Note: the PDK is modified. The flow below ran on IHP SG13G2 with a modified .lib file, in which the cells' delays, pin capacitances and power were randomly rescaled. The results are therefore not those of the original IHP SG13G2. The other PDK files (.lef, .gds, wire RC) are unchanged.

$ cat config.mk
export PLATFORM = ihp-sg13g2
export DESIGN_NAME = memory_stage_ctrl_flat
export DESIGN_NICKNAME = d
export VERILOG_FILES = /design/src/rtl/common_types_pkg.sv /design/src/rtl/memory_stage_ctrl_if.sv /design/src/rtl/mem_lane_align.sv /design/src/rtl/memory_stage_ctrl.sv /design/src/flat_wrapper.sv
export SDC_FILE = /design/constraint.sdc
export NUM_CORES = 1
export LEC_CHECK = 0
export ABC_AREA = 1
export BUFFER_PORTS_ARGS = -buffer_cell sg13g2_buf_2
export CAP_MARGIN = 15
export CORE_UTILIZATION = 46
export CTS_BUF_LIST = sg13g2_buf_4 sg13g2_buf_8 sg13g2_buf_16
export DETAILED_ROUTE_END_ITERATION = 8
export GPL_TIMING_DRIVEN = 0
export LIB_FILES = /design/modified/sg13g2_stdcell_typ_1p20V_25C.lib
export PLACE_DENSITY = 0.82
export SYNTH_ARGS = -nofsm -noshare
export SYNTH_HDL_FRONTEND = slang
export SYNTH_SLANG_ARGS = --single-unit
$ cat constraint.sdc
create_clock -name clk -period 1.23 [get_ports clk]
set_input_delay 0.1845 -clock clk [delete_from_list [all_inputs] [get_ports clk]]
set_output_delay 0.1845 -clock clk [all_outputs]
set_load 0.1 [all_outputs]
$ cat src/rtl/common_types_pkg.sv
// ============================================================================
//  Module      : common_types_pkg
//  Description : Shared types for the MEM stage: FSM states and access sizes.
//  Revision    : 1.0  initial release
// ============================================================================
`default_nettype none

package common_types_pkg;

   typedef enum logic [1:0] {
      IDLE   = 2'd0,
      ACCESS = 2'd1,
      DONE   = 2'd2
   } memstg_state_t;

   localparam logic [1:0] MEM_BYTE = 2'd0;
   localparam logic [1:0] MEM_HALF = 2'd1;
   localparam logic [1:0] MEM_WORD = 2'd2;

endpackage

`default_nettype wire

$ cat src/rtl/memory_stage_ctrl_if.sv
// ============================================================================
//  Module      : memory_stage_ctrl_if
//  Description : Data-memory bus between the MEM stage and the memory.
//  Revision    : 1.0  initial release
// ============================================================================
`default_nettype none

interface memory_stage_ctrl_if;
   logic        dreq_ren;
   logic        dreq_wen;
   logic [31:0] dreq_addr;
   logic [31:0] dreq_wdata;
   logic [3:0]  dreq_strobe;
   logic        dmem_ready;
   logic [31:0] dmem_rdata;

   modport master (
      output dreq_ren, dreq_wen, dreq_addr, dreq_wdata, dreq_strobe,
      input  dmem_ready, dmem_rdata
   );

   modport slave (
      input  dreq_ren, dreq_wen, dreq_addr, dreq_wdata, dreq_strobe,
      output dmem_ready, dmem_rdata
   );
endinterface

`default_nettype wire

$ cat src/rtl/mem_lane_align.sv
// ============================================================================
//  Module      : mem_lane_align
//  Description : Byte-lane strobes, store replication, load right-justify and
//                misalignment detection (purely combinational).
//  Revision    : 1.0  initial release
// ============================================================================
`default_nettype none

module mem_lane_align
   import common_types_pkg::*;
(
   input  logic [1:0]  size,
   input  logic [1:0]  addr_lo,
   input  logic [31:0] wdata,
   input  logic [31:0] rdata,
   output logic [3:0]  strobe,
   output logic [31:0] wdata_lanes,
   output logic [31:0] load_data,
   output logic        misaligned
);

   always_comb begin
      strobe      = 4'b1111;
      wdata_lanes = wdata;
      misaligned  = 1'b0;
      case (size)
         MEM_BYTE: begin
            strobe      = 4'b0001 << addr_lo;
            wdata_lanes = {4{wdata[7:0]}};
         end
         MEM_HALF: begin
            strobe      = 4'b0011 << addr_lo;
            wdata_lanes = {2{wdata[15:0]}};
            misaligned  = addr_lo[0];
         end
         // Word and the unused encoding both behave as a full word
         default: begin
            strobe      = 4'b1111;
            wdata_lanes = wdata;
            misaligned  = (addr_lo != 2'b00);
         end
      endcase
   end

   assign load_data = rdata >> {addr_lo, 3'b000};

endmodule

`default_nettype wire

$ cat src/rtl/memory_stage_ctrl.sv
// ============================================================================
//  Module      : memory_stage_ctrl
//  Description : MEM-stage sequencer: issues loads/stores to the data bus,
//                absorbs wait states, and steers the mem/wb latch and stall.
//  Revision    : 1.0  initial release
// ============================================================================
`default_nettype none

module memory_stage_ctrl
   import common_types_pkg::*;
#(
   parameter int TIMEOUT = 16
) (
   input  logic                clk,
   input  logic                rst,
   input  logic                mem_valid,
   input  logic                mem_read,
   input  logic                mem_write,
   input  logic [1:0]          mem_size,
   input  logic [31:0]         mem_addr,
   input  logic [31:0]         mem_wdata,
   input  logic                ext_flush,
   memory_stage_ctrl_if.master dbus,
   output logic [31:0]         dload,
   output logic                mem_wb_en,
   output logic                mem_wb_flush,
   output logic                stall,
   output logic                fault
);

   localparam int              CNT_W    = (TIMEOUT > 2) ? $clog2(TIMEOUT) : 1;
   localparam logic [CNT_W-1:0] CNT_LAST = CNT_W'(TIMEOUT - 1);

   memstg_state_t    r_state;
   memstg_state_t    w_next_state;
   logic [CNT_W-1:0] r_cnt;
   logic             r_err;
   logic             r_flush_seen;
   logic [31:0]      r_dload;

   logic        w_access;
   logic        w_timeout;
   logic [3:0]  w_strobe;
   logic [31:0] w_wdata_lanes;
   logic [31:0] w_load_data;
   logic        w_misaligned;

   logic        w_ren;
   logic        w_wen;
   logic [31:0] w_addr;
   logic [31:0] w_wdata;
   logic [3:0]  w_strobe_out;

   mem_lane_align u_align (
      .size        (mem_size),
      .addr_lo     (mem_addr[1:0]),
      .wdata       (mem_wdata),
      .rdata       (dbus.dmem_rdata),
      .strobe      (w_strobe),
      .wdata_lanes (w_wdata_lanes),
      .load_data   (w_load_data),
      .misaligned  (w_misaligned)
   );

   assign w_access = mem_valid & (mem_read | mem_write);

   always_ff @(posedge clk) begin
      if (rst) begin
         r_state      <= IDLE;
         r_cnt        <= '0;
         r_err        <= 1'b0;
         r_flush_seen <= 1'b0;
         r_dload      <= '0;
      end else begin
         r_state <= w_next_state;
         case (r_state)
            ACCESS: begin
               r_cnt <= r_cnt + CNT_W'(1);
               if (dbus.dmem_ready) r_dload <= w_load_data;
               if (w_timeout) r_err <= 1'b1;
               // A flush never aborts the bus cycle; it is replayed in DONE
               if (ext_flush) r_flush_seen <= 1'b1;
            end
            DONE: begin
               r_cnt        <= '0;
               r_err        <= 1'b0;
               r_flush_seen <= 1'b0;
            end
            default: ;
         endcase
      end
   end

   always_comb begin
      w_next_state = r_state;
      w_timeout    = 1'b0;
      w_ren        = 1'b0;
      w_wen        = 1'b0;
      w_addr       = '0;
      w_wdata      = '0;
      w_strobe_out = '0;
      mem_wb_en    = 1'b1;
      mem_wb_flush = 1'b0;
      stall        = 1'b0;
      fault        = 1'b0;
      if (rst) begin
         mem_wb_flush = 1'b1;
      end else begin
         case (r_state)
            IDLE: begin
               mem_wb_flush = ext_flush;
               if (w_access) begin
                  if (w_misaligned) begin
                     fault        = 1'b1;
                     mem_wb_flush = 1'b1;
                  end else begin
                     stall        = 1'b1;
                     mem_wb_en    = 1'b0;
                     w_next_state = ACCESS;
                  end
               end
            end
            ACCESS: begin
               // A read+write combination is issued as a plain store
               w_ren        = mem_read & ~mem_write;
               w_wen        = mem_write;
               w_addr       = {mem_addr[31:2], 2'b00};
               w_wdata      = w_wdata_lanes;
               w_strobe_out = mem_write ? w_strobe : 4'b0000;
               stall        = 1'b1;
               mem_wb_en    = 1'b0;
               if (dbus.dmem_ready) begin
                  w_next_state = DONE;
               end else if (r_cnt == CNT_LAST) begin
                  w_timeout    = 1'b1;
                  w_next_state = DONE;
               end
            end
            DONE: begin
               mem_wb_flush = r_err | r_flush_seen;
               fault        = r_err;
               w_next_state = IDLE;
            end
            default: w_next_state = IDLE;
         endcase
      end
   end

   assign dbus.dreq_ren    = w_ren;
   assign dbus.dreq_wen    = w_wen;
   assign dbus.dreq_addr   = w_addr;
   assign dbus.dreq_wdata  = w_wdata;
   assign dbus.dreq_strobe = w_strobe_out;
   assign dload            = r_dload;

endmodule

`default_nettype wire

$ cat src/flat_wrapper.sv
// flat-port wrapper written by rule: the top's interface ports become plain ports
module memory_stage_ctrl_flat import common_types_pkg::*;
#(
   parameter int TIMEOUT = 16
)
  (clk, rst, mem_valid, mem_read, mem_write, mem_size, mem_addr, mem_wdata, ext_flush, dload, mem_wb_en, mem_wb_flush, stall, fault, dbus_dreq_ren, dbus_dreq_wen, dbus_dreq_addr, dbus_dreq_wdata, dbus_dreq_strobe, dbus_dmem_ready, dbus_dmem_rdata);
  memory_stage_ctrl_if dbus_i ();
  input  logic clk;
  input  logic rst;
  input  logic mem_valid;
  input  logic mem_read;
  input  logic mem_write;
  input  logic [1:0] mem_size;
  input  logic [31:0] mem_addr;
  input  logic [31:0] mem_wdata;
  input  logic ext_flush;
  output logic [31:0] dload;
  output logic mem_wb_en;
  output logic mem_wb_flush;
  output logic stall;
  output logic fault;
  output wire logic [$bits(dbus_i.dreq_ren)-1:0] dbus_dreq_ren;
  output wire logic [$bits(dbus_i.dreq_wen)-1:0] dbus_dreq_wen;
  output wire logic [$bits(dbus_i.dreq_addr)-1:0] dbus_dreq_addr;
  output wire logic [$bits(dbus_i.dreq_wdata)-1:0] dbus_dreq_wdata;
  output wire logic [$bits(dbus_i.dreq_strobe)-1:0] dbus_dreq_strobe;
  input wire logic [$bits(dbus_i.dmem_ready)-1:0] dbus_dmem_ready;
  input wire logic [$bits(dbus_i.dmem_rdata)-1:0] dbus_dmem_rdata;
  assign dbus_dreq_ren = dbus_i.dreq_ren;
  assign dbus_dreq_wen = dbus_i.dreq_wen;
  assign dbus_dreq_addr = dbus_i.dreq_addr;
  assign dbus_dreq_wdata = dbus_i.dreq_wdata;
  assign dbus_dreq_strobe = dbus_i.dreq_strobe;
  assign dbus_i.dmem_ready = dbus_dmem_ready;
  assign dbus_i.dmem_rdata = dbus_dmem_rdata;
  memory_stage_ctrl #(.TIMEOUT(TIMEOUT)) u_core (.clk(clk), .rst(rst), .mem_valid(mem_valid), .mem_read(mem_read), .mem_write(mem_write), .mem_size(mem_size), .mem_addr(mem_addr), .mem_wdata(mem_wdata), .ext_flush(ext_flush), .dbus(dbus_i), .dload(dload), .mem_wb_en(mem_wb_en), .mem_wb_flush(mem_wb_flush), .stall(stall), .fault(fault));
endmodule
$ cat ihp-sg13g2_excerpts/config.mk
# Excerpt of ihp-sg13g2/config.mk
# A value set with ?= is a default, which the design's own settings replace.
export DONT_USE_CELLS += \
sg13g2_lgcp_1 \
sg13g2_sighold \
sg13g2_slgcp_1 \
sg13g2_dfrbp_2
export MIN_ROUTING_LAYER    ?= Metal2
export MAX_ROUTING_LAYER    ?= Metal5
$ cat ihp-sg13g2_excerpts/tech.lef
# Excerpt of ihp-sg13g2/lef/sg13g2_tech.lef
LAYER Metal1
  TYPE ROUTING ;
  DIRECTION HORIZONTAL ;
  PITCH 0.42 ;
  WIDTH 0.16 ;
END Metal1
LAYER Metal2
  TYPE ROUTING ;
  DIRECTION VERTICAL ;
  PITCH 0.48 ;
  WIDTH 0.20 ;
END Metal2
LAYER Metal3
  TYPE ROUTING ;
  DIRECTION HORIZONTAL ;
  PITCH 0.42 ;
  WIDTH 0.20 ;
END Metal3
LAYER Metal4
  TYPE ROUTING ;
  DIRECTION VERTICAL ;
  PITCH 0.48 ;
  WIDTH 0.20 ;
END Metal4
LAYER Metal5
  TYPE ROUTING ;
  DIRECTION HORIZONTAL ;
  PITCH 0.42 ;
  WIDTH 0.20 ;
END Metal5
# Excerpt of ihp-sg13g2/lef/sg13g2_stdcell.lef
SITE CoreSite
  CLASS CORE ;
  SIZE 0.48 BY 3.78 ;
END CoreSite
$ cat ihp-sg13g2_excerpts/setRC.tcl
# Excerpt of ihp-sg13g2/setRC.tcl
# kohm/um and pF/um, for estimates until the routed wires are extracted.
set_layer_rc -layer Metal2 -resistance 2.53519E-03 -capacitance 1.69121E-04
set_layer_rc -layer Metal3 -resistance 1.54329E-03 -capacitance 1.82832E-04
set_layer_rc -layer Metal4 -resistance 6.31424E-04 -capacitance 1.66454E-04
set_layer_rc -layer Metal5 -resistance 6.84051E-04 -capacitance 8.57431E-05
set_wire_rc -signal -resistance 2.07259E-03 -capacitance 1.73072E-04
set_wire_rc -clock -resistance 2.48603E-03 -capacitance 1.44812E-04
$ cat ihp-sg13g2_excerpts/modified/cells.lib
/* modified .lib (not the original values) */
/* An excerpt, not the whole library; the values are the modified ones that the flow read. It holds,
   for a selection of cell families, the type with the most instances after synthesis (run 1). Some
   cells of the worst setup path after layout (run 1) are included. Some of that path's arcs have
   their delay table, with only the index points near the path's slews and loads. Further tables are
   examples, with their first few index points only. Everything else is left out. */
/* /design/modified/sg13g2_stdcell_typ_1p20V_25C.lib (modified) */
library (sg13g2_stdcell_typ_1p20V_25C) {
  delay_model : table_lookup;
  capacitive_load_unit (1,pf);
  leakage_power_unit : "1pW";
  time_unit : "1ns";
  voltage_unit : "1V";
  nom_voltage : 1.2;
  power_lut_template (POWER_7x7ds1) {
    variable_1 : input_transition_time;
    variable_2 : total_output_net_capacitance;
  }
  lu_table_template (TIMING_DELAY_7x7ds1) {
    variable_1 : input_net_transition;
    variable_2 : total_output_net_capacitance;
  }
  power_lut_template (passive_POWER_7x1ds1) {
    variable_1 : input_transition_time;
  }
  cell (sg13g2_a21oi_1) {
    area : 9.072;
    cell_leakage_power : 115.622;
    pin (Y) {
      direction : "output";
      function : "!((A1*A2)+B1)";
      timing () {
        related_pin : "A1";
        timing_sense : negative_unate;
        timing_type : combinational;
        cell_rise (TIMING_DELAY_7x7ds1) {
          index_1 ("0.0186, 0.0966");
          index_2 ("0.001, 0.0234");
          values ( \
            "0.0450338, 0.171555", \
            "0.0697419, 0.202716" \
          );
        }
      }
      internal_power () {
        related_pin : "B1";
        rise_power (POWER_7x7ds1) {
          index_1 ("0.0186, 0.0966");
          index_2 ("0.001, 0.0234");
          values ( \
            "0.00216068, 0.00259179", \
            "0.00210341, 0.00235201" \
          );
        }
      }
    }
    pin (A1) {
      direction : "input";
      capacitance : 0.00280295;
    }
    pin (A2) {
      direction : "input";
      capacitance : 0.00283603;
    }
    pin (B1) {
      direction : "input";
      capacitance : 0.00267681;
    }
  }
  cell (sg13g2_and2_1) {
    area : 9.072;
    cell_leakage_power : 118.345;
    pin (X) {
      direction : "output";
      function : "(A*B)";
      timing () {
        related_pin : "A";
        timing_sense : positive_unate;
        timing_type : combinational;
        cell_rise (TIMING_DELAY_7x7ds1) {
          index_1 ("0.0186, 0.0966");
          index_2 ("0.001, 0.0234");
          values ( \
            "0.0464082, 0.0945574", \
            "0.068941, 0.117772" \
          );
        }
      }
    }
    pin (A) {
      direction : "input";
      capacitance : 0.00348331;
    }
    pin (B) {
      direction : "input";
      capacitance : 0.00347448;
    }
  }
  cell (sg13g2_buf_1) {
    area : 7.2576;
    cell_leakage_power : 99.2853;
    pin (X) {
      direction : "output";
      function : "A";
    }
    pin (A) {
      direction : "input";
      capacitance : 0.00289714;
    }
  }
  cell (sg13g2_buf_8) {
    area : 23.5872;
    pin (X) {
      direction : "output";
      function : "A";
      timing () {
        related_pin : "A";
        timing_sense : positive_unate;
        timing_type : combinational;
        cell_rise (TIMING_DELAY_7x7ds1) {
          index_1 ("0.0186, 0.0966");
          index_2 ("0.001, 0.1872");
          values ( \
            "0.0636923, 0.146731", \
            "0.106793, 0.191172" \
          );
        }
      }
    }
    pin (A) {
      direction : "input";
      capacitance : 0.0109642;
    }
  }
  cell (sg13g2_dfrbpq_1) {
    area : 48.9888;
    cell_leakage_power : 587.093;
    pin (Q) {
      direction : "output";
      function : "IQ";
    }
    pin (CLK) {
      direction : "input";
      capacitance : 0.00384986;
      internal_power () {
        rise_power (passive_POWER_7x1ds1) {
          index_1 ("0.0186, 0.0966, 0.174");
          values ( \
            "0.0106049, 0.0102341, 0.0102594" \
          );
        }
      }
    }
    pin (D) {
      direction : "input";
      capacitance : 0.00197327;
    }
    pin (RESET_B) {
      direction : "input";
      capacitance : 0.00707046;
    }
    ff (IQ,IQN) {
      clear : "RESET_B'";
      clocked_on : "CLK";
      next_state : "D";
    }
  }
  cell (sg13g2_dfrbpq_2) {
    area : 50.8032;
    pin (Q) {
      direction : "output";
      function : "IQ";
      timing () {
        related_pin : "CLK";
        timing_sense : non_unate;
        timing_type : rising_edge;
        cell_rise (TIMING_DELAY_7x7ds1) {
          index_1 ("0.0186, 0.0966");
          index_2 ("0.001, 0.0468, 0.078");
          values ( \
            "0.165804, 0.236853, 0.279976", \
            "0.202978, 0.274017, 0.317108" \
          );
        }
      }
    }
    pin (CLK) {
      direction : "input";
      capacitance : 0.00386289;
    }
    pin (D) {
      direction : "input";
      capacitance : 0.00197836;
    }
    pin (RESET_B) {
      direction : "input";
      capacitance : 0.0071317;
    }
    ff (IQ,IQN) {
      clear : "RESET_B'";
      clocked_on : "CLK";
      next_state : "D";
    }
  }
  cell (sg13g2_inv_1) {
    area : 5.4432;
    cell_leakage_power : 63.6332;
    pin (Y) {
      direction : "output";
      function : "!(A)";
    }
    pin (A) {
      direction : "input";
      capacitance : 0.00298215;
    }
  }
  cell (sg13g2_inv_4) {
    area : 10.8864;
    pin (Y) {
      direction : "output";
      function : "!(A)";
      timing () {
        related_pin : "A";
        timing_sense : negative_unate;
        timing_type : combinational;
        cell_fall (TIMING_DELAY_7x7ds1) {
          index_1 ("0.0186, 0.0966, 0.174");
          index_2 ("0.001, 0.0936");
          values ( \
            "0.0174031, 0.0771623", \
            "0.0342189, 0.125914", \
            "0.0427293, 0.162241" \
          );
        }
      }
    }
    pin (A) {
      direction : "input";
      capacitance : 0.0116699;
    }
  }
  cell (sg13g2_nand2_1) {
    area : 7.2576;
    cell_leakage_power : 95.0574;
    pin (Y) {
      direction : "output";
      function : "!(A*B)";
      timing () {
        related_pin : "A";
        timing_sense : negative_unate;
        timing_type : combinational;
        cell_rise (TIMING_DELAY_7x7ds1) {
          index_1 ("0.0186, 0.0966");
          index_2 ("0.001, 0.0234, 0.039");
          values ( \
            "0.0247626, 0.0946777, 0.141805", \
            "0.0476391, 0.141169, 0.189977" \
          );
        }
      }
    }
    pin (A) {
      direction : "input";
      capacitance : 0.00392486;
    }
    pin (B) {
      direction : "input";
      capacitance : 0.00405024;
    }
  }
  cell (sg13g2_nor2_1) {
    area : 7.2576;
    cell_leakage_power : 141.799;
    pin (Y) {
      direction : "output";
      function : "!(A+B)";
      internal_power () {
        related_pin : "B";
        rise_power (POWER_7x7ds1) {
          index_1 ("0.0186, 0.0966, 0.174");
          index_2 ("0.001, 0.0234");
          values ( \
            "0.00315613, 0.00374646", \
            "0.00303827, 0.00338857", \
            "0.00325599, 0.00335732" \
          );
        }
      }
    }
    pin (A) {
      direction : "input";
      capacitance : 0.00279743;
    }
    pin (B) {
      direction : "input";
      capacitance : 0.00268554;
    }
  }
  cell (sg13g2_nor2_2) {
    area : 10.8864;
    pin (Y) {
      direction : "output";
      function : "!(A+B)";
      timing () {
        related_pin : "A";
        timing_sense : negative_unate;
        timing_type : combinational;
        cell_rise (TIMING_DELAY_7x7ds1) {
          index_1 ("0.0186, 0.0966, 0.174");
          index_2 ("0.001, 0.0234");
          values ( \
            "0.0370309, 0.0998308", \
            "0.0589644, 0.128684", \
            "0.070115, 0.151086" \
          );
        }
      }
    }
    pin (A) {
      direction : "input";
      capacitance : 0.00533905;
    }
    pin (B) {
      direction : "input";
      capacitance : 0.00515597;
    }
  }
  cell (sg13g2_o21ai_1) {
    area : 9.072;
    cell_leakage_power : 119.042;
    pin (Y) {
      direction : "output";
      function : "!((A1+A2)*B1)";
      timing () {
        related_pin : "A1";
        timing_sense : negative_unate;
        timing_type : combinational;
        cell_rise (TIMING_DELAY_7x7ds1) {
          index_1 ("0.0186, 0.0966");
          index_2 ("0.001, 0.0234");
          values ( \
            "0.0568153, 0.190083", \
            "0.0810461, 0.217627" \
          );
        }
      }
    }
    pin (A1) {
      direction : "input";
      capacitance : 0.00401214;
    }
    pin (A2) {
      direction : "input";
      capacitance : 0.00397531;
    }
    pin (B1) {
      direction : "input";
      capacitance : 0.00381946;
    }
  }
  cell (sg13g2_tiehi) {
    area : 7.2576;
    cell_leakage_power : 96.3897;
    pin (L_HI) {
      direction : "output";
      function : "1";
    }
  }
}
# results with the modified .lib
; ---- The excerpt's cells in the synthesized netlist (run 1)
[synth_cells_by_type]
columns = cell_type, n, total_area_um2
row1 = nor2_1, 153, 1110.4
row2 = a21oi_1, 80, 725.8
row3 = dfrbpq_1, 40, 1959.6
row4 = and2_1, 40, 362.9
row5 = inv_1, 36, 196.0
row6 = nand2_1, 23, 166.9
row7 = buf_1, 19, 137.9
row8 = o21ai_1, 10, 90.7
row9 = nor2_2, 3, 32.7
row10 = inv_4, 1, 10.9
row11 = tiehi, 1, 7.3
row12 = other types (9), 78, 756.2
row13 = all cells, 484, 5557.1

; ---- Worst setup path after layout (run 1), arc by arc
; With extracted wires. A load is pins plus wire; the timer also models wire resistance, so a delay can differ from the table's value at that load.
[layout_launch]
kind = register to output
launch_clock_arrival_ns = 0.2835
[layout_arcs]
columns = cell_type, pins, edges, wire_delay_in_ns, input_transition_ns, load_pF, arc_delay_ns, out_arrival_ns
row1 = dfrbpq_2, CLK -> Q, rise -> rise, 0.0000, 0.0557, 0.0178, 0.2093, 0.4928
row2 = inv_4, A -> Y, rise -> fall, 0.0003, 0.0482, 0.0107, 0.0313, 0.5244
row3 = nor2_2, A -> Y, fall -> rise, 0.0001, 0.0203, 0.0172, 0.0828, 0.6073
row4 = inv_2, A -> Y, rise -> fall, 0.0003, 0.0843, 0.0173, 0.0633, 0.6709
row5 = nor2_2, B -> Y, fall -> rise, 0.0005, 0.0461, 0.0190, 0.0908, 0.7622
row6 = buf_8, A -> X, rise -> rise, 0.0005, 0.0934, 0.0953, 0.1464, 0.9090
row7 = buf_2, A -> X, rise -> rise, 0.0022, 0.0696, 0.0324, 0.1471, 1.0584
row8 = buf_8, A -> X, rise -> rise, 0.0003, 0.0865, 0.0391, 0.1183, 1.1770
row9 = and2_1, A -> X, rise -> rise, 0.0005, 0.0393, 0.0217, 0.0966, 1.2741
row10 = buf_8, A -> X, rise -> rise, 0.0007, 0.0686, 0.1089, 0.1372, 1.4120
[layout_path_end]
arrival_ns = 1.4162
required_ns = 1.0455
slack_ns = -0.3707

# results with the modified .lib
==> out/metrics.csv, run 1 <==
metric;value;unit
relative slew slack;0.865;
WL per Instance;32.9;um
post-synth cell types;20;
Final GP Congestion;0.641;
CTS tree;built;
most frequent cells after synthesis;153 x nor2_1, 80 x a21oi_1, 40 x and2_1, 40 x dfrbpq_1, 36 x inv_1;
Max Buffers Root-to-Sink;2;
Synth Area per Inst;11.5;um^2
chip height;145;um
pin count of the biggest net entering global routing;9;
Synth Warn #;1;
status;finished, violations left;
Final Hold Violating Endpoints;0;
CTS Root Cell;buf_4;
Via Count;4868;
Via density;6.16;
share of post-route cells with drive strength above 1;0.400;
fin crit share;1.30;
synthesized cell area;5560;um^2
Synth-to-Final Area Change;81.7;%
Fin Clk Skew;0.00430;ns
Crit. End Element;primary output;
Initial Util;0.480;
WS Path Type;register to primary output;
Num CTS Buffers;9;
Tapcells;0;
most frequent cell after synthesis;nor2_1;
NumNets Final;897;
unrepaired setup endpoints after global routing;true;
worst setup margin;-0.371;ns
Mapped Cells;484;
GRT Overall Usage;0.153;
die outline area;21000;um^2
Post-synth top flop;dfrbpq_1;
fmax;625;MHz
number of max-cap violations;0;
Setup Viol. Count Final;96;
Crit Path Max Fanout;8;
clk slew on worst S/H paths;0.06;ns
max-fanout violation count;0;
first-pass GRT wire length;35.5;mm
clock insertion delay at the later pin of the skew report;0.28;ns
clk sinks;40;
Synth Register Bits;40;
die width;145;um
drt first-iter violations;531;
static leakage;251;nW
DP HPWL;16.9;mm
dominant cells by area after synthesis;dfrbpq_1 35%, nor2_1 20%, a21oi_1 13%, and2_1 6.5%, nor3_1 3.6%;
fin crit period;1.60;ns
Max Transition Viols Final;0;
WL final;26.0;mm
Yosys top cell by area;dfrbpq_1;
CTS Hold Bufs;0;
crit start category;register;
CP required;1.05;ns
ant diodes;0;
dpl ws;-0.446;ns
DR pass1 iterations;5;
Seq/Total Area, Yosys;0.353;
Min-Delay Path Class;primary input to register;
Rows;28;
port buffer count;204;
failing checks;negative setup slack;
vias in the first global route;4501;
CP arrival;1.42;ns
Final ANT Viol Nets;0;
peak supply drop;4980;uV
Top Ports;211;
initial antenna violation count;0;
final hold slack;0.120;ns
grt ovf;0;
post-route DRC violation count;0;
CTS H-Tree Depth;3;
Synth top area share;0.353;
worst-margin pin slew;0.339;ns
Power Density;379;nW/um^2
core area;11600;um^2
## cell type report
class                      instances  area [um^2]
sequential                        40         1960
inverter                          41          274
multi-input combinational        366         3320
clock buffer                       9          131
timing repair buffer             257         3630
fill                             387         1490
tie                               42          305
buffer                            35          479
## state kept, by name, indices dropped and copies added, names as in the netlist
name and cells:
u_core.r_flush_seen 1, u_core.dload 32, u_core.r_cnt 4, u_core.r_err 1
u_core.r_state 2
## path summary, 6_finish.rpt
| kind | cells past startpoint | slack [ns] | startpoint | end |
|---|---|---|---|---|
| max | 9 | -0.37 | u_core.r_state[0] | dbus_dreq_addr[5] |
| min | 3 | 0.12 | dbus_dmem_rdata[28] | u_core.dload[28] |
| max reg2reg | 9 | -0.19 | u_core.r_state[0] | u_core.dload[11] |
| min reg2reg | 2 | 0.31 | u_core.r_err | u_core.r_err |
## timing repair
action,in CTS,in global routing
setup buffers,15,8
gates resized for setup,201,21
setup endpoints to repair,88,105
pin swaps,11,2
## where the power goes
part	internal, W	switching, W	total, W
sequential	0.00174	0.0000224	0.00176
combinational	0.000553	0.000766	0.00132
clock	0.000376	0.000365	0.000742
total	0.00267	0.00115	0.00382
## stage by stage
stage          power [W]  std cells  setup TNS, ns  utilization  instance area [um^2]
2_1_floorplan    0.00244        524          -1.18            -                  6080
3_3_place_gp     0.00275        728          -4.45        0.685                  7930
3_5_place_dp     0.00280        759         -19.64        0.704                  8160
4_1_cts          0.00372        782         -13.90        0.852                  9870
5_1_grt          0.00394        790         -30.82        0.872                 10100
6_report         0.00382        790         -22.48        0.872                 10100
## cells in the final DEF (no fill, tap or decap), types with 28 or more instances in the layout
cell type  instances
a21oi_1           61
and2_1            38
buf_1             54
buf_2            146
buf_8             79
dfrbpq_1          38
inv_1             34
nor2_1           128
nor2_2            28
tiehi             40
## per-layer routing
| metal | wire (um) | global-route usage |
|---|---|---|
| Metal3 | 9490 | 0.201 |
| Metal5 | 44 | 0 |
| Metal4 | 3860 | 0.0351 |
| Metal2 | 12600 | 0.408 |
## kinds of logic after synthesis
logic type,synth area share
compound gates,0.166
buf+inv,0.0934
flops,0.353
other cells,0.00261
simple gates,0.385
## worst max-delay path, cell delays in order (launching register included)
cell and delay, ns:
dfrbpq_2 0.21, inv_4 0.03, nor2_2 0.08, inv_2 0.06, nor2_2 0.09, buf_8 0.15, buf_2 0.15, buf_8 0.12
and2_1 0.10, buf_8 0.14
No activity file was read; power rests on OpenSTA's default activity.
==> run 2: changes to the inputs <==
--- a/config.mk
+++ b/config.mk
@@ -5,15 +5,14 @@
 export SDC_FILE = /design/constraint.sdc
 export NUM_CORES = 1
 export LEC_CHECK = 0
-export ABC_AREA = 1
 export BUFFER_PORTS_ARGS = -buffer_cell sg13g2_buf_2
 export CAP_MARGIN = 15
-export CORE_UTILIZATION = 46
+export CORE_UTILIZATION = 47
 export CTS_BUF_LIST = sg13g2_buf_4 sg13g2_buf_8 sg13g2_buf_16
 export DETAILED_ROUTE_END_ITERATION = 8
 export GPL_TIMING_DRIVEN = 0
 export LIB_FILES = /design/modified/sg13g2_stdcell_typ_1p20V_25C.lib
-export PLACE_DENSITY = 0.82
+export PLACE_DENSITY = 0.83
 export SYNTH_ARGS = -nofsm -noshare
 export SYNTH_HDL_FRONTEND = slang
 export SYNTH_SLANG_ARGS = --single-unit
# results with the modified .lib
==> run 2 against run 1 <==
Effect of this change: the run still ends with negative setup slack unresolved; combinational power grew 9%; core utilization grew 7.9 points; critical path depth shrank 2; non-clock buffer count grew 19; count of clock-buffer cells in the layout is the same; hold slack gained 0.030 ns; fmax shrank 4.3%; largest cell class unchanged.
==> out/metrics.csv, run 2 <==
metric;value;unit;change
relative slew slack;0.878;;+0.0134
CTS Hold Bufs;0;;unchanged
Final ANT Viol Nets;0;;unchanged
CP top delay family;buffers and inverters;;
GRT Overall Usage;0.167;;+0.0136
most frequent cells after synthesis;71 x nand2_1, 57 x a21oi_1, 48 x and2_1, 40 x dfrbpq_1, 29 x nor2_1;;
fmax;598;MHz;-4.3%
area share of and/or/nand/nor cells after synthesis;0.333;;-0.0517
post-route DRC violation count;0;;unchanged
DP HPWL;16.9;mm;+0.20%
most frequent cells in the layout;148 x buf_2, 84 x buf_8, 66 x nand2_1;;
Design Power;0.00395;W;+3.4%
Worst path slowest cell;dfrbpq_2;;
largest family of logic cells by synthesized area;simple AND/OR/NAND/NOR gates;;
clock insertion delay at the later pin of the skew report;0.30;ns;+0.02 ns
status;finished, violations left;;
CP arrival;1.49;ns;+0.07 ns
worst setup margin;-0.443;ns;-0.0724 ns
WL per Instance;44.4;um;+35%
fin crit period;1.67;ns;+0.0724 ns
chip height;145;um;+0.11%
critical path's largest stage delay;0.21;ns;about the same
die width;145;um;+0.11%
Synth-to-Final Area Change;93.4;%;
drt first-iter violations;886;;+67%
Yosys top cell by area;dfrbpq_1;;
CTS Root Cell;buf_4;;
peak supply drop;5980;uV;+20%
Crit Path Max Fanout;8;;unchanged
Tapcells;0;;unchanged
Synth Register Bits;40;;unchanged
port buffer count;205;;+0.49%
Via density;7.32;;+19%
pin count of the biggest net entering global routing;9;;unchanged
worst path bufs/invs;4;;-2
core area;11600;um^2;unchanged
Num CTS Buffers;9;;unchanged
share of post-route cells with drive strength above 1;0.487;;+0.0872
die outline area;21000;um^2;+0.23%
ant diodes;0;;unchanged
post-synthesis xor/xnor area fraction;0.00255;;+0.00255
Finished Core Util;0.951;;+0.0794
Synth Warn #;1;;unchanged
Sequential cell area;1960;um^2;unchanged
Max Buffers Root-to-Sink;2;;unchanged
fin crit share;1.36;;+0.0589
Initial Util;0.492;;+0.0119
dominant cells by area after synthesis;dfrbpq_1 34%, a21oi_1 9.1%, nand2_1 9.0%, mux2_1 8.0%, and2_1 7.6%;;
Post-synth top flop;dfrbpq_1;;
vias in the first global route;4488;;-0.29%
Final GP Congestion;0.537;;-16%
Fin Clk Skew;0.0132;ns;+0.00893 ns
initial antenna violation count;0;;unchanged
NumNets Final;850;;-5.2%
Mapped Cells;422;;-13%
post-synthesis compound-gate area fraction;0.140;;-0.0269
Final Hold Violating Endpoints;0;;unchanged
failing checks;negative setup slack;;
Setup Viol. Count Final;105;;+9.4%
Min-Delay Path Class;primary input to register;;
Top Ports;211;;unchanged
DR pass1 iterations;5;;unchanged
WS Path Type;register to primary output;;
Power Density;359;nW/um^2;-5.2%
crit start category;register;;
WL final;33.0;mm;+27%
CP required;1.05;ns;about the same
Crit. End Element;primary output;;
max-fanout violation count;0;;unchanged
dpl ws;-0.743;ns;-0.297 ns
max FFs per register;32;;unchanged
post-synthesis mux area share;0.0796;;+0.0796
Seq/Total Area, Yosys;0.344;;-0.00855
grt ovf;0;;unchanged
unrepaired setup endpoints after global routing;true;;
Via Count;5441;;+12%
post-synth cell types;30;;+50%
clk sinks;40;;unchanged
synthesized cell area;5700;um^2;+2.5%
static leakage;213;nW;-15%
most frequent cell after synthesis;nand2_1;;
Synth top area share;0.344;;-0.00855
CP cell instances;nor2b_2, nand2b_1, buf_8, buf_16, buf_16, o21ai_1, buf_8;;
first-pass GRT wire length;37.5;mm;+5.7%
number of max-cap violations;0;;unchanged
Max Transition Viols Final;0;;unchanged
Synth Area per Inst;13.5;um^2;+18%
Rows;28;;unchanged
multi-input logic area;3440;um^2;+3.8%
CTS tree;built;;
clk slew on worst S/H paths;0.07;ns;about the same
CTS H-Tree Depth;3;;unchanged
worst-margin pin slew;0.305;ns;-0.0335 ns
commonest non-fill, non-tap cell in the layout;buf_2;;
FILL cells;200;;-48%
-- run 2: cell count changes in the layout (fill, tap and decap cells not counted), moves of 10 or more --
cell / change
a21oi_1: -27
and2_1: -14
and2_2: +22
and3_1: -10
buf_1: -15
buf_16: +19
inv_1: -27
mux2_1: +25
nand2_1: +45
nand2b_1: +11
nand3_1: +25
nor2_1: -112
nor2_2: -14
nor3_1: -10
-- run 2: logic make-up after synthesis --
kind of cell / after synthesis
AND/OR/NAND/NOR: 224
buffers and inverters: 49
other: 2
AO/OA/AOI/OAI: 81
XOR/XNOR: 1
flip-flops: 40
multiplexers: 25
-- run 2: power by group --
part | switching [W] | internal (W)
Combinational | 0.000742 | 0.000697
Clock | 0.000401 | 0.000377
Sequential | 0.0000196 | 0.00172
Total | 0.00116 | 0.00279
-- run 2: worst paths after layout --
check                      start                 to  slack, ns  cells past startpoint
min reg2reg     u_core.dload[12]   u_core.dload[12]       0.32                      2
min          dbus_dmem_rdata[30]   u_core.dload[30]       0.15                      3
max            u_core.r_state[0]              stall      -0.44                      7
max reg2reg    u_core.r_state[0]  u_core.r_state[0]      -0.41                     12
-- run 2: what timing repair did --
action,CTS,global route
resized for setup,230,93
setup endpoints to repair,89,104
setup buffers,23,18
hold endpoints to repair,0,0
pin swaps,37,33
-- run 2: per-layer routing --
metal	global-route usage	up-vias	wire (um)
Metal5	0	-	190
Metal4	0.0263	50	6420
Metal3	0.194	766	10900
Metal2	0.488	2578	15500
Metal1	-	2047	-
-- run 2: final cells by class --
class | count | share of cell area
plain buffers | 36 | 0.0697
inverters | 10 | 0.00576
flip-flops and latches | 40 | 0.178
multi-input cells | 331 | 0.312
repair buffers | 275 | 0.394
clock buffers | 9 | 0.0119
tie cells | 42 | 0.0277
-- run 2: tightest hold or removal path, delay by kind of cell --
family | cells | cell delay [ns]
AND/OR/NAND/NOR | 1 | 0.06
buffers and inverters | 1 | 0.09
AO/OA/AOI/OAI | 1 | 0.08
-- run 2: metrics by stage --
| stage | instance area, um^2 | TNS [ns] | hold WS [ns] | cells |
|---|---|---|---|---|
| after floorplan | 6090 | -4.30 | 0.297 | 462 |
| after global placement | 7950 | -4.50 | 0.288 | 667 |
| after detailed placement | 8190 | -35.56 | 0.288 | 700 |
| after CTS | 10100 | -16.46 | 0.106 | 729 |
| after global routing | 11000 | -38.92 | 0.121 | 743 |
| final | 11000 | -32.63 | 0.150 | 743 |
==> run 3: changes to the inputs <==
--- a/config.mk
+++ b/config.mk
@@ -13,6 +13,7 @@
 export GPL_TIMING_DRIVEN = 0
 export LIB_FILES = /design/modified/sg13g2_stdcell_typ_1p20V_25C.lib
 export PLACE_DENSITY = 0.83
+export SETUP_SLACK_MARGIN = 0.2
 export SYNTH_ARGS = -nofsm -noshare
 export SYNTH_HDL_FRONTEND = slang
 export SYNTH_SLANG_ARGS = --single-unit
# results with the modified .lib
==> run 3 against run 2 <==
Effect of this change: the flow still finishes with violations (negative setup slack); register-to-register slack improved by 0.11 ns; wire length fell by 8.3%; sequential power barely moved; clock skew rose by 0.00085 ns; sequential share of layout area rose by 0.50 points; critical path type unchanged; largest power group unchanged; highest routed layer unchanged.
==> out/metrics.csv, run 3 (synthesis gave the netlist of run 2 again) <==
metric;value;unit;change
Num CTS Buffers;9;;unchanged
worst r2r path cells;9;;-3
Max Transition Viols Final;0;;unchanged
Setup crit start;u_core.r_state[0];;
chip height;145;um;unchanged
CP arrival;1.52;ns;+0.03 ns
die outline area;21000;um^2;unchanged
final std cell area, no fill;10700;um^2;-2.8%
crit start category;register;;
Synth-to-Final Area Change;88.1;%;
Worst path slowest cell;dfrbpq_2;;
pin count of the biggest net entering global routing;9;;unchanged
failing checks;negative setup slack;;
critical path's largest stage delay;0.21;ns;about the same
worst setup margin;-0.476;ns;-0.0334 ns
reg2reg end;u_core.dload[17];;
Initial Util;0.492;;unchanged
status;finished, violations left;;
worst-margin pin slew;0.304;ns;-0.00133 ns
min-delay src;dbus_dmem_rdata[24];;
WL per Instance;40.8;um;-8.0%
FF-to-FF Start;u_core.r_state[0];;
clk slew on worst S/H paths;0.07;ns;about the same
Power Density;365;nW/um^2;+1.6%
Crit Path Max Fanout;8;;unchanged
Rows;28;;unchanged
post-route DRC violation count;0;;unchanged
ant diodes;0;;unchanged
Final Hold Violating Endpoints;0;;unchanged
NumNets Final;841;;-1.1%
Setup Viol. Count Final;102;;-2.9%
Top Ports;211;;unchanged
worst path bufs/invs;6;;+2
die width;145;um;unchanged
grt ovf;0;;unchanged
Fin Clk Skew;0.0141;ns;+0.000847 ns
port buffer count;205;;unchanged
Hold Path End;u_core.dload[24];;
CTS H-Tree Depth;3;;unchanged
vias in the first global route;4529;;+0.91%
WS Path Type;register to primary output;;
fin crit period;1.71;ns;+0.0334 ns
share of post-route cells with drive strength above 1;0.489;;+0.00132
most frequent cells in the layout;152 x buf_2, 79 x buf_8, 70 x nand2_1;;
initial antenna violation count;0;;unchanged
first-pass GRT wire length;37.8;mm;+0.90%
max-fanout violation count;0;;unchanged
CTS Hold Bufs;0;;unchanged
CP top delay family;buffers and inverters;;
Min-Delay Path Class;primary input to register;;
CP required;1.05;ns;about the same
final hold slack;0.109;ns;-0.0405 ns
Crit. End Element;primary output;;
clock insertion delay at the later pin of the skew report;0.30;ns;about the same
clk sinks;40;;unchanged
static leakage;233;nW;+9.4%
peak supply drop;9940;uV;+66%
drt first-iter violations;818;;-7.7%
hold depth;3;;unchanged
R2R Setup Slk;-0.30;ns;+0.11 ns
core area;11600;um^2;unchanged
commonest non-fill, non-tap cell in the layout;buf_2;;
Final ANT Viol Nets;0;;unchanged
Via density;6.91;;-5.7%
relative slew slack;0.879;;about the same
DR pass1 iterations;4;;-1
DP Area;8500;um^2;+3.8%
Via Count;5119;;-5.9%
Max Buffers Root-to-Sink;2;;unchanged
DP HPWL;16.5;mm;-2.1%
non-filler cells, final;741;;-0.27%
fmax;586;MHz;-2.0%
FILL cells;240;;+20%
CTS tree;built;;
GRT Overall Usage;0.166;;-0.000987
Final GP Congestion;0.621;;+16%
WL final;30.3;mm;-8.3%
CTS Root Cell;buf_4;;
number of max-cap violations;0;;unchanged
max FFs per register;32;;unchanged
unrepaired setup endpoints after global routing;true;;
placed cells;699;;-0.14%
Tapcells;0;;unchanged
fin crit share;1.39;;+0.0271
CP cell instances;nor2b_2, buf_8, nand2b_1, buf_8, buf_16, buf_16, buf_16, a21oi_2, buf_8;;
## run 3: per-stage QoR
step	power, W	setup TNS [ns]	worst slack (ns)	util
2_1_floorplan	0.00243	-0.309	-0.190	-
4_1_cts	0.00374	-23.31	-0.377	0.894
3_3_place_gp	0.00272	-3.64	-0.146	0.714
6_report	0.00391	-33.92	-0.476	0.925
5_1_grt	0.00400	-39.97	-0.560	0.925
3_5_place_dp	0.00277	-42.11	-0.796	0.734
## run 3: worst max path at each step
stage	cells after the start	to	slack [ns]
final	9	dbus_dreq_wdata[15]	-0.48
after global routing	9	dbus_dreq_wdata[26]	-0.56
after CTS	9	dbus_dreq_wdata[15]	-0.38
after detailed placement	10	dbus_dreq_strobe[2]	-0.80
after global placement	7	dbus_dreq_wdata[17]	-0.15
after floorplan	6	stall	-0.19
## run 3: power by group
| group | total (W) | internal [W] | switching [W] |
|---|---|---|---|
| registers | 0.00173 | 0.00171 | 0.0000175 |
| logic | 0.00136 | 0.000649 | 0.000708 |
| clock network | 0.000819 | 0.000396 | 0.000423 |
| total | 0.00391 | 0.00276 | 0.00115 |
## run 3: repair_timing
action / CTS / global route
setup buffers: 13 / 13
pin swaps: 6 / 7
resized for setup: 204 / 24
setup endpoints to repair: 104 / 108
## run 3: tightest hold or removal path, cell delays in order
cell,delay [ns]
buf_2,0.08
nand3_1,0.05
a21oi_1,0.07
## run 3: routing by layer
| layer | share of wire | wire, um | GRT usage | up-vias |
|---|---|---|---|---|
| Metal5 | 0.0041 | 124 | 0.000834 | - |
| Metal4 | 0.17 | 5210 | 0.0391 | 30 |
| Metal3 | 0.37 | 11200 | 0.210 | 633 |
| Metal2 | 0.46 | 13800 | 0.449 | 2420 |
| Metal1 | - | - | - | 2036 |
## run 3: layout make-up
cell class	count	area, um^2	area share
sequential	40	1960	0.183
timing repair buffer	263	4100	0.383
inverter	10	63.5	0.00593
clock buffer	9	131	0.0122
clock inverter	7	38.1	0.00356
tie	42	305	0.0285
multi-input combinational	331	3400	0.318
buffer	39	708	0.0660
